File: src/rtl/uart_rx_deserializer.sv
// uart_rx_deserializer
//
// Serial receive front end for the MIPS SoC. It brings the asynchronous RX
// pin into the clk domain through a two-flop synchronizer. It then recovers
// 8N1 frames by sampling each bit at its mid-point. Good bytes are presented
// to the core's UART receive registers with a sticky "byte available" flag,
// which the core acknowledges with a one-cycle clear.
//
// Parameters
//   CLK_FREQ     clk frequency in Hz
//   BAUD_RATE    line rate in bit/s
//   BIT_TICKS    clocks per bit (must be >= 4)
//   HALF_TICKS   clocks from the detected start edge to the start-bit middle
//
// Ports
//   clk          system clock, the only clock in the block
//   reset        asynchronous, active-low reset
//   SerialDataIn asynchronous RX line, idle high
//   rx_clear     one-cycle acknowledge; clears Rx_flag, overrun_err, frame_err
//   DataRx_out   last good received byte
//   Rx_flag      sticky "byte available"
//   frame_err    sticky "stop bit sampled low"
//   overrun_err  sticky "byte completed while Rx_flag was still set"
//   rx_busy      high whenever the receiver is not idle

module uart_rx_deserializer #(
    parameter int CLK_FREQ   = 50000000,
    parameter int BAUD_RATE  = 115200,
    parameter int BIT_TICKS  = CLK_FREQ / BAUD_RATE,
    parameter int HALF_TICKS = BIT_TICKS / 2
) (
    input  logic       clk,
    input  logic       reset,
    input  logic       SerialDataIn,
    input  logic       rx_clear,
    output logic [7:0] DataRx_out,
    output logic       Rx_flag,
    output logic       frame_err,
    output logic       overrun_err,
    output logic       rx_busy
);

    localparam int CNT_W = $clog2(BIT_TICKS);
    localparam logic [CNT_W-1:0] BIT_LAST  = CNT_W'(BIT_TICKS - 1);
    localparam logic [CNT_W-1:0] HALF_LAST = CNT_W'(HALF_TICKS - 1);
    localparam logic [CNT_W-1:0] CNT_ONE   = CNT_W'(1);

    typedef enum logic [2:0] {
        IDLE,
        START,
        DATA,
        STOP,
        BREAK
    } rx_state_t;

    rx_state_t        state;
    rx_state_t        state_next;
    logic [CNT_W-1:0] cnt;
    logic [CNT_W-1:0] cnt_next;
    logic [2:0]       bit_idx;
    logic [2:0]       bit_idx_next;
    logic [7:0]       shreg;
    logic [7:0]       shreg_next;
    logic             sync_ff1;
    logic             rx_s;
    logic             good_stop;
    logic             bad_stop;

    // Two-flop synchronizer on the RX pin. Both flops reset to the idle
    // (high) line level, so a reset never looks like a start bit.
    always_ff @(posedge clk or negedge reset) begin
        if (!reset) begin
            sync_ff1 <= 1'b1;
            rx_s     <= 1'b1;
        end else begin
            sync_ff1 <= SerialDataIn;
            rx_s     <= sync_ff1;
        end
    end

    // Frame sequencer. The tick counter runs freely and is forced back to
    // zero on every state entry and after every sample. The sample in each
    // state therefore always lands on the same count. START waits only half
    // a bit, so every later sample falls in the middle of its bit. BREAK
    // absorbs a line that stays low after a bad stop bit. Without it, that
    // line would be taken as a fresh start bit.
    always_comb begin
        state_next   = state;
        cnt_next     = cnt + CNT_ONE;
        bit_idx_next = bit_idx;
        shreg_next   = shreg;
        good_stop    = 1'b0;
        bad_stop     = 1'b0;
        case (state)
            IDLE: begin
                cnt_next = '0;
                if (!rx_s) begin
                    state_next = START;
                end
            end
            START: begin
                if (cnt == HALF_LAST) begin
                    cnt_next = '0;
                    if (!rx_s) begin
                        state_next   = DATA;
                        bit_idx_next = 3'd0;
                    end else begin
                        state_next = IDLE;
                    end
                end
            end
            DATA: begin
                if (cnt == BIT_LAST) begin
                    cnt_next   = '0;
                    shreg_next = {rx_s, shreg[7:1]};
                    if (bit_idx == 3'd7) begin
                        state_next = STOP;
                    end else begin
                        bit_idx_next = bit_idx + 3'd1;
                    end
                end
            end
            STOP: begin
                if (cnt == BIT_LAST) begin
                    cnt_next = '0;
                    if (rx_s) begin
                        good_stop  = 1'b1;
                        state_next = IDLE;
                    end else begin
                        bad_stop   = 1'b1;
                        state_next = BREAK;
                    end
                end
            end
            BREAK: begin
                cnt_next = '0;
                if (rx_s) begin
                    state_next = IDLE;
                end
            end
            default: begin
                cnt_next   = '0;
                state_next = IDLE;
            end
        endcase
    end

    // State and datapath registers. rx_busy is registered from the next
    // state, so it always matches the state register one-for-one.
    always_ff @(posedge clk or negedge reset) begin
        if (!reset) begin
            state   <= IDLE;
            cnt     <= '0;
            bit_idx <= 3'd0;
            shreg   <= 8'h00;
            rx_busy <= 1'b0;
        end else begin
            state   <= state_next;
            cnt     <= cnt_next;
            bit_idx <= bit_idx_next;
            shreg   <= shreg_next;
            rx_busy <= (state_next != IDLE);
        end
    end

    // Sticky status toward the core. A completing byte takes priority over
    // an acknowledge that arrives in the same cycle. So does a bad stop bit.
    // This way the core never loses the fact that something new happened.
    // Overrun is only raised when the old byte was still unacknowledged.
    // The new byte overwrites the old one regardless.
    always_ff @(posedge clk or negedge reset) begin
        if (!reset) begin
            DataRx_out  <= 8'h00;
            Rx_flag     <= 1'b0;
            frame_err   <= 1'b0;
            overrun_err <= 1'b0;
        end else begin
            if (good_stop) begin
                DataRx_out <= shreg;
                Rx_flag    <= 1'b1;
            end else if (rx_clear) begin
                Rx_flag <= 1'b0;
            end

            if (good_stop && Rx_flag && !rx_clear) begin
                overrun_err <= 1'b1;
            end else if (rx_clear) begin
                overrun_err <= 1'b0;
            end

            if (bad_stop) begin
                frame_err <= 1'b1;
            end else if (rx_clear) begin
                frame_err <= 1'b0;
            end
        end
    end

endmodule

File: config.mk
export PLATFORM = ihp-sg13g2
export DESIGN_NAME = uart_rx_deserializer
export DESIGN_NICKNAME = d
export VERILOG_FILES = /design/src/rtl/uart_rx_deserializer.sv
export SDC_FILE = /design/constraint.sdc
export NUM_CORES = 1
export LEC_CHECK = 0
export BUFFER_PORTS_ARGS = -buffer_cell sg13g2_buf_1
export CORE_MARGIN = 25
export CORE_UTILIZATION = 25
export DETAILED_ROUTE_END_ITERATION = 7
export GPL_ROUTABILITY_DRIVEN = 0
export PLACE_DENSITY = 0.46
export SLEW_MARGIN = 40
export SYNTH_ARGS = -nofsm -noshare
export SYNTH_HDL_FRONTEND = slang
export SYNTH_SLANG_ARGS = --single-unit
File: constraint.sdc
create_clock -name clk -period 1.3 [get_ports clk]
set_clock_uncertainty 0.1 [all_clocks]
set_input_delay 0.065 -clock clk [delete_from_list [all_inputs] [get_ports clk]]
set_output_delay 0.065 -clock clk [all_outputs]
set_load 0.02 [all_outputs]
Word level (Yosys, flattened, before mapping). Index checks and enable logic that the tools add are counted.

Register bits: 37. Output and inout port bits: 12. Logic and storage cells: 63. Input port bits: 4.

Add/sub/neg operators: 2. Equality and inequality tests: 11. Muxes and demuxes: 27. Reductions and logical operators: 12.

Operators with widths (count): $mux 3 (11); $mux 9 (2); $pmux 9 s2 (1); $pmux 3 s5 (1); $mux 1 (10); $add 9x1->9 const B (1); $eq 9x8->1 const B (1); $eq 9x9->1 const B (1); $ne 2x2->1 const B (4); $reduce_bool 2->1 (4); $eq 3x2->1 const B (2); $eq 3x3->1 const B (2); $pmux 3 s2 (1); $reduce_and 5->1 (1); $add 3x1->3 const B (1); $eq 3x1->1 const B (1); $logic_not 3->1 (1); $reduce_bool 3->1 (1); $logic_and 1x1->1 (2); $mux 2 (1); $reduce_and 2->1 (1); $reduce_or 2->1 (1); $logic_not 1->1 (1).

Logic depth before layout (Yosys ltp). Gate-level depths: netlist of the first run.

Depth after elaboration: 6. Depth in mapped cells: 7. Mapped depth without buffers: 5.

Least setup slack after synthesis of the first run. OpenSTA, ideal clock, no wires.

Path type: register to register. Start: register cnt[4]. End: register bit_idx[0]. Arrival time: 0.961 ns. Setup slack: 0.117 ns. Data required time: 1.078 ns. Stages on the path, launching flop included: 7. Path buffers: 1. Cell sequence: dfrbpq_1 nor2b_1 nand4_1 buf_4 o21ai_1 and3_1 mux2_1.

Longest elaborated chain between the ends: 3. Elaborated cells on any way between the ends: 5. Classes of those cells: eq/ne (4); reduce/logical (1).

RTL lines: start, declared (line 58) `logic [CNT_W-1:0] cnt;`; start signal, assigned (line 159) `cnt <= cnt_next;`; $eq 9x9->1 or $eq 9x8->1 (tied branches) (line 113, 102); $ne 2x2->1 (no line); $reduce_and 5->1 (no line) *; end signal, assigned (line 160) `bit_idx <= bit_idx_next;`; end, declared (line 60) `logic [2:0] bit_idx;`.

Mark *: on every way between the ends. The rest lies on a longest branch, timed or not. A chain may end at the register's enable or synchronous reset.

Final worst setup path of the first run.
Start: register cnt[8]. End: register state[0].

Longest elaborated chain between the ends: 3. Elaborated cells on any way between the ends: 6. Classes of those cells: eq/ne (2); mux (4).

RTL lines: $eq 9x9->1 or $eq 9x8->1 (tied branches) (line 113, 124, 102); $mux 3, on equally long branches (line 124, 102, 113); $pmux 3 s5 * (line 94) `case (state)`; via state_next[0] (line 57) `rx_state_t state_next;`; end signal, assigned (line 158) `state <= state_next;`; end, declared (line 56) `rx_state_t state;`.

The timed path passes the listed nets; every way through them passes the cells marked *.

==> results of run 1 <==
cell families after synthesis:
group | share of synthesized area [%]
DFF | 59.68
buffers and inverters | 3.823
AOI/OAI and AO/OA | 6.629
xor gates and xnor gates | 3.345
and+or+nand+nor | 16.31
muxes | 10.22
timing repair:
item	CTS	global route
setup endpoints to repair	8	23
pin swaps	0	8
setup buffers	1	3
hold buffers	2	0
resized for setup	2	8
endpoints found under the hold margin	4	0
registers in the layout, indices dropped and copies added (netlist names):
register	count
frame_err	1
sync_ff1	1
bit_idx	3
cnt	9
DataRx_out	8
overrun_err	1
rx_s	1
state	3
Rx_flag	1
shreg	8
rx_busy	1
worst max-delay path by stage:
stage / from / to / slack, ns / depth (start not counted)
after floorplan: cnt[4] / bit_idx[0] / 0.12 / 6
after global placement: cnt[4] / DataRx_out[7] / 0.03 / 6
after detailed placement: cnt[4] / DataRx_out[7] / 0.003 / 6
after CTS: cnt[4] / DataRx_out[1] / 0.02 / 6
after global routing: cnt[4] / state[0] / -0.008 / 8
final: cnt[8] / state[0] / 0.06 / 8
cells in the final DEF (no fill, tap or decap), types with 3 or more instances in the layout:
cell type	count
dfrbpq_1	34
buf_1	29
mux2_1	16
inv_1	12
o21ai_1	11
buf_4	11
nand2_1	9
nor2_1	9
and2_1	7
a21oi_1	6
xnor2_1	6
buf_2	5
nand3_1	4
nor2b_1	4
nand4_1	3
dfrbpq_2	3
metal layers:
metal | vias to the layer above | global-route usage, %
Metal3 | 14 | 4.841
Metal4 | 0 | 0
Metal5 | - | 0
Metal1 | 627 | -
Metal2 | 499 | 6.159
power groups by stage:
stage	Clock, uW	Sequential [uW]	Combinational, uW
6_report	526	1770	198
5_1_grt	593	1780	228
4_1_cts	548	1760	201
3_5_place_dp	0	1780	196
3_3_place_gp	0	1780	197
2_1_floorplan	0	1760	144
final cells by class:
| cell class | instances | area (sq um) |
|---|---|---|
| inverters | 9 | 48.99 |
| multi-input cells | 98 | 1123 |
| flip-flops and latches | 37 | 1818 |
| repair buffers | 38 | 317.5 |
| fillers | 765 | 8129 |
| clock inverters | 3 | 16.33 |
| clock buffers | 9 | 130.6 |
stage by stage:
step / hold WS [ns] / utilization, % / instances / worst slack [ns]
finish: 0.03652 / 29.82 / 194 / 0.05813
global route: 0.07268 / 29.82 / 194 / -0.007720
CTS: 0.05768 / 29.43 / 191 / 0.01758
detailed placement: 0.07398 / 27.74 / 176 / 0.002689
global placement: 0.07801 / 27.74 / 176 / 0.02546
floorplan: 0.01584 / - / 148 / 0.1170
worst max-delay path, stage by stage (launching register included):
cell,delay [ns]
dfrbpq_2,0.19
nor2b_2,0.10
nand4_1,0.12
buf_2,0.13
buf_2,0.10
mux2_2,0.14
o21ai_1,0.12
buf_1,0.09
nand2_1,0.04
==> key figures, run 1 <==
Outcome
  – Run status: completed

Floorplanning
  – Number of tapcells: 0
  – Initial Util: 26.22%
  – Width of the die: 160.2 um
  – Area enclosed by the die boundary: 0.02567 sq mm
  – Row cnt: 28
  – Count of boundary I/O pins: 16
  – Y dimension of the die: 160.2 um
  – Core area: 0.01158 sq mm

Synthesis
  – Post-synthesis sequential area ratio: 59.68%
  – Seq cells post-synth: 37
  – Commonest cells in the netlist: 37 x dfrbpq_1, 16 x mux2_1, 11 x o21ai_1, 10 x nand2_1
  – Commonest register cell after synthesis: dfrbpq_1
  – Area share of the leading cell type in the synthesized netlist: 59.68%
  – Synthesized area: 0.003037 sq mm
  – Average cell area after synthesis: 20.52 sq um
  – Count of mapped cells out of synthesis: 148
  – Cells taking the most area after synthesis: dfrbpq_1 60%, mux2_1 9.6%, o21ai_1 3.3%, xnor2_1 2.9%, nand2_1 2.4%
  – Ys Warns: 1
  – Yosys top cell by area: dfrbpq_1
  – Mapped Nets: 152
  – Most numerous cell in the Yosys netlist: dfrbpq_1
  – Post-synthesis cell type count: 28

Place
  – Instance area at placement: 0.003213 sq mm
  – Detailed placer's ending HPWL: 3476 um
  – Number of port buffers: 15

Pwr
  – Power share of the clock group: 21.1%
  – Lkg Pwr: 0.5244 uW
  – Int Power: 2053 uW
  – Switching pwr: 436.4 uW
  – Worst vdd ir: 0.005164 V
  – Portion of total power attributed to combinational logic: 8.0%
  – Flop pwr share: 70.9%
  – Overall Power: 2490 uW
  – Switching share of total power: 17.52%
  – PD cells: 720.9 mW/mm^2

STA
  – Pins over their fanout limit: 0
  – Max Freq: 805.2 MHz
  – Worst slew pin tran: 0.2373 ns
  – Max Slew Vio Count: 0
  – Hold violation count in the final report: 0
  – Number of setup violations in the final report: 0
  – Clock period minus final worst setup slack: 1.242 ns
  – Crit share post-route: 95.53%
  – Slew margin rel.: 90.54%
  – Summed negative setup slack over all endpoints: 0 ns

Setup path
  – WS Path Type: register to register
  – Cells on worst reg2reg path: 8
  – Kind of capture point of the worst setup path: register
  – Peak fanout along the critical path: 5
  – Required time at the endpoint of the critical path: 1.32 ns
  – Worst reg-to-reg setup slack: 0.06 ns
  – Critical register-to-register path endpoint: state[0]
  – Startpoint class of the critical path: register
  – Startpoint of the most critical register-to-register path: cnt[8]
  – Arr. time, crit path: 1.26 ns

Finish
  – Layout Nets: 197
  – P&R area growth vs syn: 13.74%
  – Share of final-layout standard cells stronger than drive strength 1: 13.40%
  – Finished layout cell area: 0.003455 sq mm
  – Number of inserted diodes: 0

Routing
  – Routed length per placed instance: 24.52 um
  – Final Routed Wirelength: 4757 um
  – DRC violation count after routing: 0
  – First DRT Iteration DRCs: 21
  – Metal4 layer wire length in the routed design: 44 um
  – Antenna-violating nets left: 0
  – Highest metal layer with signal wires: Metal4
  – Number of search-and-repair iterations in the first detailed-routing pass: 4
  – Total number of vias: 1140
  – Routed length on Metal2: 2462 um
  – Metal3 wire length: 2251 um
  – Via-to-Cell Ratio: 5.876

Clock tree
  – Bufs on Longest Clock Path: 2
  – Num Clock Sinks: 37
  – Clock latency reported for the late side of the worst-skew pair: 0.23 ns
  – CTS tree: built
  – Clock-pin slew on the worst setup and hold paths: 0.04 ns
  – Number of buffers created by CTS: 9
  – Root Driver: buf_4
  – Deepest level of the CTS H-tree: 3

Global routing
  – Maximum number of pins on one net before global-route repair: 9
  – Wire length of the first global-routing pass: 7804 um
  – Via count of the first global-routing pass: 1281
  – Number of antenna violations at the first check in global routing: 0
  – Total overflow reported by the global router: 0
  – GRT Resource Usage Total: 2.719%

Run
  – Max-cap viol count: 0

Min path
  – Class of the worst hold path: input port to asynchronous set/reset pin
No activity file was read; power rests on OpenSTA's default activity.
==> run 2, diff against run 1 <==
--- a/config.mk
+++ b/config.mk
@@ -7,10 +7,10 @@
 export LEC_CHECK = 0
 export BUFFER_PORTS_ARGS = -buffer_cell sg13g2_buf_1
 export CORE_MARGIN = 25
-export CORE_UTILIZATION = 25
+export CORE_UTILIZATION = 57
 export DETAILED_ROUTE_END_ITERATION = 7
 export GPL_ROUTABILITY_DRIVEN = 0
-export PLACE_DENSITY = 0.46
+export PLACE_DENSITY = 0.85
 export SLEW_MARGIN = 40
 export SYNTH_ARGS = -nofsm -noshare
 export SYNTH_HDL_FRONTEND = slang
==> run 2 against run 1 <==
Net effect:
- critical path depth down 1
- non-clock buffer count rose by 1
- die area down 41%
- register-to-register slack worse by 0.03 ns
- combinational power rose by 41%
- count of clock-buffer cells in the layout unchanged
- sequential power is essentially flat
- critical path type unchanged
- critical endpoint is now bit_idx[0]
- global-route usage up 1.9 points
- worst setup slack worse by 0.035 ns
- worst hold slack gained 0.053 ns
==> key figures, run 2 (synthesis gave the netlist of run 1 again) <==
Routing
  – Routed length per placed instance: 25.87 um
  – Metal3 wire length: 2092 um
  – Antenna-violating nets left: 0
  – Total number of vias: 1246
  – Routed length on Metal2: 2795 um
  – Metal4 layer wire length in the routed design: 156 um
  – Number of search-and-repair iterations in the first detailed-routing pass: 4
  – First DRT Iteration DRCs: 49
  – Via-to-Cell Ratio: 6.390
  – Final Routed Wirelength: 5044 um
  – DRC violation count after routing: 0

Floorplanning
  – Core area: 0.004932 sq mm
  – Width of the die: 123.0 um
  – Initial Util: 61.59%
  – Y dimension of the die: 123.0 um
  – Row cnt: 18
  – Count of boundary I/O pins: 16
  – Number of tapcells: 0
  – Area enclosed by the die boundary: 0.01513 sq mm

Min path
  – Class of the worst hold path: register to register
  – Start point of the worst hold path: sync_ff1
  – Hold depth: 0

Clock tree
  – Clock latency reported for the late side of the worst-skew pair: 0.22 ns
  – Bufs on Longest Clock Path: 2
  – Deepest level of the CTS H-tree: 3
  – Num Clock Sinks: 37
  – Number of buffers created by CTS: 9
  – Clock-pin slew on the worst setup and hold paths: 0.04 ns
  – Root Driver: buf_4
  – CTS tree: built

Setup path
  – Peak fanout along the critical path: 5
  – Timing startpoint of the critical path: cnt[4]
  – Kind of capture point of the worst setup path: register
  – Startpoint class of the critical path: register
  – WS Path Type: register to register
  – Required time at the endpoint of the critical path: 1.30 ns
  – Startpoint of the most critical register-to-register path: cnt[4]
  – Cells on worst reg2reg path: 7
  – Arr. time, crit path: 1.28 ns

Run
  – Max-cap viol count: 0

STA
  – Clock period minus final worst setup slack: 1.277 ns
  – Unrepaired setup endpoints after global routing: true
  – Hold violation count in the final report: 0
  – Summed negative setup slack over all endpoints: 0 ns
  – Hold WS: 0.08978 ns
  – Crit share post-route: 98.20%
  – Slew margin rel.: 90.11%
  – Number of setup violations in the final report: 0
  – Max Freq: 783.3 MHz
  – Worst slew pin tran: 0.2479 ns
  – Pins over their fanout limit: 0
  – Max Slew Vio Count: 0
  – Smallest setup slack after layout: 0.02339 ns

Outcome
  – Run status: completed

Global routing
  – Total overflow reported by the global router: 0
  – Via count of the first global-routing pass: 1237
  – GRT Resource Usage Total: 4.583%
  – Maximum number of pins on one net before global-route repair: 9
  – Number of antenna violations at the first check in global routing: 0
  – Wire length of the first global-routing pass: 7747 um

Finish
  – Fill cell instance count of the final layout: 218
  – P&R area growth vs syn: 14.81%
  – Biggest register: cnt
  – Share of final-layout standard cells stronger than drive strength 1: 12.82%
  – Largest register FFs: 9
  – Finished Core Util: 70.71%
  – Commonest cells after routing, fill and taps aside: 34 x dfrbpq_1, 29 x buf_1, 16 x mux2_1
  – Largest registers: cnt: 9 flops, DataRx_out: 8 flops, shreg: 8 flops
  – Layout Nets: 198
  – Most common cell after layout, fill and taps aside: dfrbpq_1
  – Number of inserted diodes: 0
  – Finished layout cell area: 0.003487 sq mm

Pwr
  – PD cells: 733.8 mW/mm^2
  – Lkg Pwr: 0.1113 uW
  – Flop pwr share: 69.3%
  – Worst vdd ir: 0.006496 V
  – Switching share of total power: 18.02%
  – Power share of the clock group: 19.8%
  – Portion of total power attributed to combinational logic: 10.9%
  – Switching pwr: 461.0 uW
  – Int Power: 2098 uW

Place
  – Number of port buffers: 15
  – Instance area at placement: 0.003202 sq mm
  – Worst slack at placement: 0.02631 ns
  – Detailed placer's ending HPWL: 3561 um
==> run 2: critical path, cell delays in order (launching register included) <==
cell and delay [ns]:
dfrbpq_2 0.21, buf_8 0.08, nand2_2 0.05, or4_1 0.26, buf_1 0.10, nand2_1 0.06, and3_1 0.14, mux2_1 0.16
==> run 2: final timing paths <==
path                       slack [ns]            end
max in group asynchronous        0.35  DataRx_out[0]
setup / recovery                 0.02     bit_idx[0]
hold reg to reg                  0.09           rx_s
hold / removal                   0.09           rx_s
min in group asynchronous        0.31         cnt[8]
setup reg to reg                 0.02     bit_idx[0]
==> run 2: metal layers <==
metal	part of all wire, %	vias up	GRT usage, %
Metal2	55	580	11.82
Metal4	3.1	0	0
Metal1	-	631	-
Metal3	41	35	7.046
Metal5	0	-	0
==> run 2: cell type report <==
| class | count | area, sq um | share of cell area [%] |
|---|---|---|---|
| Multi-Input combinational cell | 98 | 1116 | 32.00 |
| Inverter | 9 | 48.99 | 1.405 |
| Clock inverter | 3 | 16.33 | 0.4683 |
| Timing Repair Buffer | 39 | 357.4 | 10.25 |
| Sequential cell | 37 | 1818 | 52.13 |
| Clock buffer | 9 | 130.6 | 3.746 |
==> run 2: power groups by stage <==
stage | clock [uW] | combinational [uW] | sequential (uW)
2_1_floorplan | 0 | 144 | 1760
3_3_place_gp | 0 | 212 | 1760
3_5_place_dp | 0 | 227 | 1770
4_1_cts | 515 | 236 | 1750
5_1_grt | 561 | 304 | 1780
6_report | 507 | 279 | 1770
==> run 2: timing repair <==
action                                 4_1_cts  5_1_grt
resized for setup                            1       11
setup endpoints to repair                    3       20
endpoints found under the hold margin        3        0
setup buffers                                1        4
hold buffers                                 3        0
pin swaps                                    1        7
==> run 2: stage by stage <==
stage               std cells  power (uW)
floorplan                 148        1903
global placement          175        1977
detailed placement        175        1993
CTS                       191        2503
global route              195        2641
finish                    195        2559
==> run 3, diff against run 2 <==
--- a/config.mk
+++ b/config.mk
@@ -7,10 +7,10 @@
 export LEC_CHECK = 0
 export BUFFER_PORTS_ARGS = -buffer_cell sg13g2_buf_1
 export CORE_MARGIN = 25
-export CORE_UTILIZATION = 57
+export CORE_UTILIZATION = 37
 export DETAILED_ROUTE_END_ITERATION = 7
 export GPL_ROUTABILITY_DRIVEN = 0
-export PLACE_DENSITY = 0.85
+export PLACE_DENSITY = 0.6
 export SLEW_MARGIN = 40
 export SYNTH_ARGS = -nofsm -noshare
 export SYNTH_HDL_FRONTEND = slang
==> run 3 against run 2 <==
Net effect:
- cell count is 1.5% lower
- power is 3.0% lower
- register-to-register slack better by 0.04 ns
- cell area is 1.8% lower
- combinational power is 25% lower
- wire length is 12% lower
- fmax is 3.6% higher
- critical path type unchanged
- critical endpoint is now rx_busy
- highest routed layer unchanged
==> key figures, run 3 (synthesis gave the netlist of run 1 again) <==
Outcome
  – Run status: completed

Routing
  – Routed length per placed instance: 23.11 um
  – Metal4 layer wire length in the routed design: 35 um
  – Number of search-and-repair iterations in the first detailed-routing pass: 4
  – Final Routed Wirelength: 4438 um
  – Routed length on Metal2: 2407 um
  – First DRT Iteration DRCs: 48
  – Total number of vias: 1161
  – Metal3 wire length: 1995 um
  – Via-to-Cell Ratio: 6.047
  – Antenna-violating nets left: 0
  – DRC violation count after routing: 0

Finish
  – Footprint of the flip-flops and latches: 0.001818 sq mm
  – Largest register FFs: 9
  – P&R area growth vs syn: 12.72%
  – Fill cell instance count of the final layout: 466
  – Layout Nets: 195
  – Finished Core Util: 43.87%
  – Number of inserted diodes: 0
  – Commonest cells after routing, fill and taps aside: 34 x dfrbpq_1, 28 x buf_1, 16 x mux2_1
  – Most common cell after layout, fill and taps aside: dfrbpq_1
  – Largest registers: cnt: 9 flops, DataRx_out: 8 flops, shreg: 8 flops
  – Total area of multi-input combinational cells: 0.001109 sq mm
  – Share of final-layout standard cells stronger than drive strength 1: 11.46%
  – Biggest register: cnt

Clock tree
  – Num Clock Sinks: 37
  – Number of buffers created by CTS: 9
  – Clock-pin slew on the worst setup and hold paths: 0.05 ns
  – Root Driver: buf_4
  – CTS tree: built
  – Clock latency reported for the late side of the worst-skew pair: 0.23 ns
  – Deepest level of the CTS H-tree: 3
  – Bufs on Longest Clock Path: 2

Global routing
  – Number of antenna violations at the first check in global routing: 0
  – Wire length of the first global-routing pass: 7178 um
  – Via count of the first global-routing pass: 1198
  – Total overflow reported by the global router: 0
  – GRT Resource Usage Total: 3.392%
  – Maximum number of pins on one net before global-route repair: 9

Floorplanning
  – Row cnt: 23
  – Width of the die: 140.6 um
  – Number of tapcells: 0
  – Initial Util: 38.92%
  – Area enclosed by the die boundary: 0.01977 sq mm
  – Core area: 0.007804 sq mm
  – Count of boundary I/O pins: 16
  – Y dimension of the die: 140.6 um

Place
  – Number of port buffers: 15
  – Detailed placer's ending HPWL: 3366 um

STA
  – Max Freq: 811.8 MHz
  – Pins over their fanout limit: 0
  – Summed negative setup slack over all endpoints: 0 ns
  – Worst slew pin tran: 0.2172 ns
  – Max Slew Vio Count: 0
  – Clock period minus final worst setup slack: 1.232 ns
  – Hold violation count in the final report: 0
  – Number of setup violations in the final report: 0
  – Slew margin rel.: 91.34%
  – Crit share post-route: 94.76%

Setup path
  – Startpoint of the most critical register-to-register path: cnt[4]
  – Required time at the endpoint of the critical path: 1.30 ns
  – WS Path Type: register to register
  – Peak fanout along the critical path: 5
  – Kind of capture point of the worst setup path: register
  – Cells on worst reg2reg path: 6
  – Critical register-to-register path endpoint: rx_busy
  – Arr. time, crit path: 1.23 ns
  – Worst reg-to-reg setup slack: 0.07 ns
  – Startpoint class of the critical path: register

Min path
  – Class of the worst hold path: input port to asynchronous set/reset pin

Pwr
  – Switching share of total power: 17.08%
  – Worst vdd ir: 0.005653 V
  – Switching pwr: 424.0 uW
  – Portion of total power attributed to combinational logic: 8.4%
  – Power share of the clock group: 20.7%
  – Flop pwr share: 70.9%
  – PD cells: 724.9 mW/mm^2
  – Lkg Pwr: 0.2899 uW
  – Int Power: 2058 uW

Run
  – Max-cap viol count: 0
[run 3: cell types whose count changed in the layout (fill, tap and decap cells not counted), sizes merged]
cell / before / now
buf: 45 / 43
dlygate4sd3: 3 / 2
[run 3: power groups by stage]
stage	clock, uW	combinational, uW	sequential (uW)
after floorplan	0	144	1760
after global placement	0	201	1770
after detailed placement	0	205	1770
after CTS	533	210	1750
after global routing	585	232	1770
final	514	208	1760
[run 3: layout make-up]
type,instances,area share (%)
Clock buffer,9,3.816
Timing Repair Buffer,36,8.797
Sequential cell,37,53.10
Multi-Input combinational cell,98,32.38
Clock inverter,3,0.4769
Inverter,9,1.431
[run 3: worst max-delay path: stages (launching register included)]
cell and delay, ns:
dfrbpq_1 0.18, buf_1 0.10, nand2_1 0.08, or4_1 0.24, mux2_2 0.17, o21ai_1 0.13
nand4_1 0.12
[run 3: repair_timing]
action                     CTS  global route
hold endpoints to repair     4             0
gates resized for setup      0             6
setup endpoints to repair    0            22
setup buffers                0             4
hold buffers                 2             0
[run 3: routing by layer]
layer | global-route usage (%) | vias to the layer above | share of wire, %
Metal2 | 8.192 | 523 | 54
Metal1 | - | 624 | -
Metal3 | 5.657 | 14 | 45
Metal4 | 0 | 0 | 0.79
Metal5 | 0 | - | 0
[run 3: worst max-delay path by stage]
| stage | start | to | slack [ns] | cells past startpoint |
|---|---|---|---|---|
| floorplan | cnt[4] | bit_idx[0] | 0.12 | 6 |
| global placement | cnt[8] | DataRx_out[7] | 0.05 | 6 |
| detailed placement | cnt[8] | bit_idx[0] | 0.02 | 6 |
| CTS | cnt[8] | bit_idx[0] | 0.002 | 6 |
| global route | cnt[8] | bit_idx[1] | -0.01 | 7 |
| finish | cnt[4] | rx_busy | 0.07 | 6 |
[run 3: metrics by stage]
step	instance area [sq um]	worst slack, ns	cells	hold WS, ns	total power, uW
6_report	3424	0.06812	192	0.03731	2482
5_1_grt	3424	-0.01302	192	0.06115	2586
4_1_cts	3377	0.002154	188	0.04413	2494
3_5_place_dp	3197	0.02482	174	0.07641	1975
3_3_place_gp	3197	0.05364	174	0.07727	1967
2_1_floorplan	3037	0.1170	148	0.01584	1903
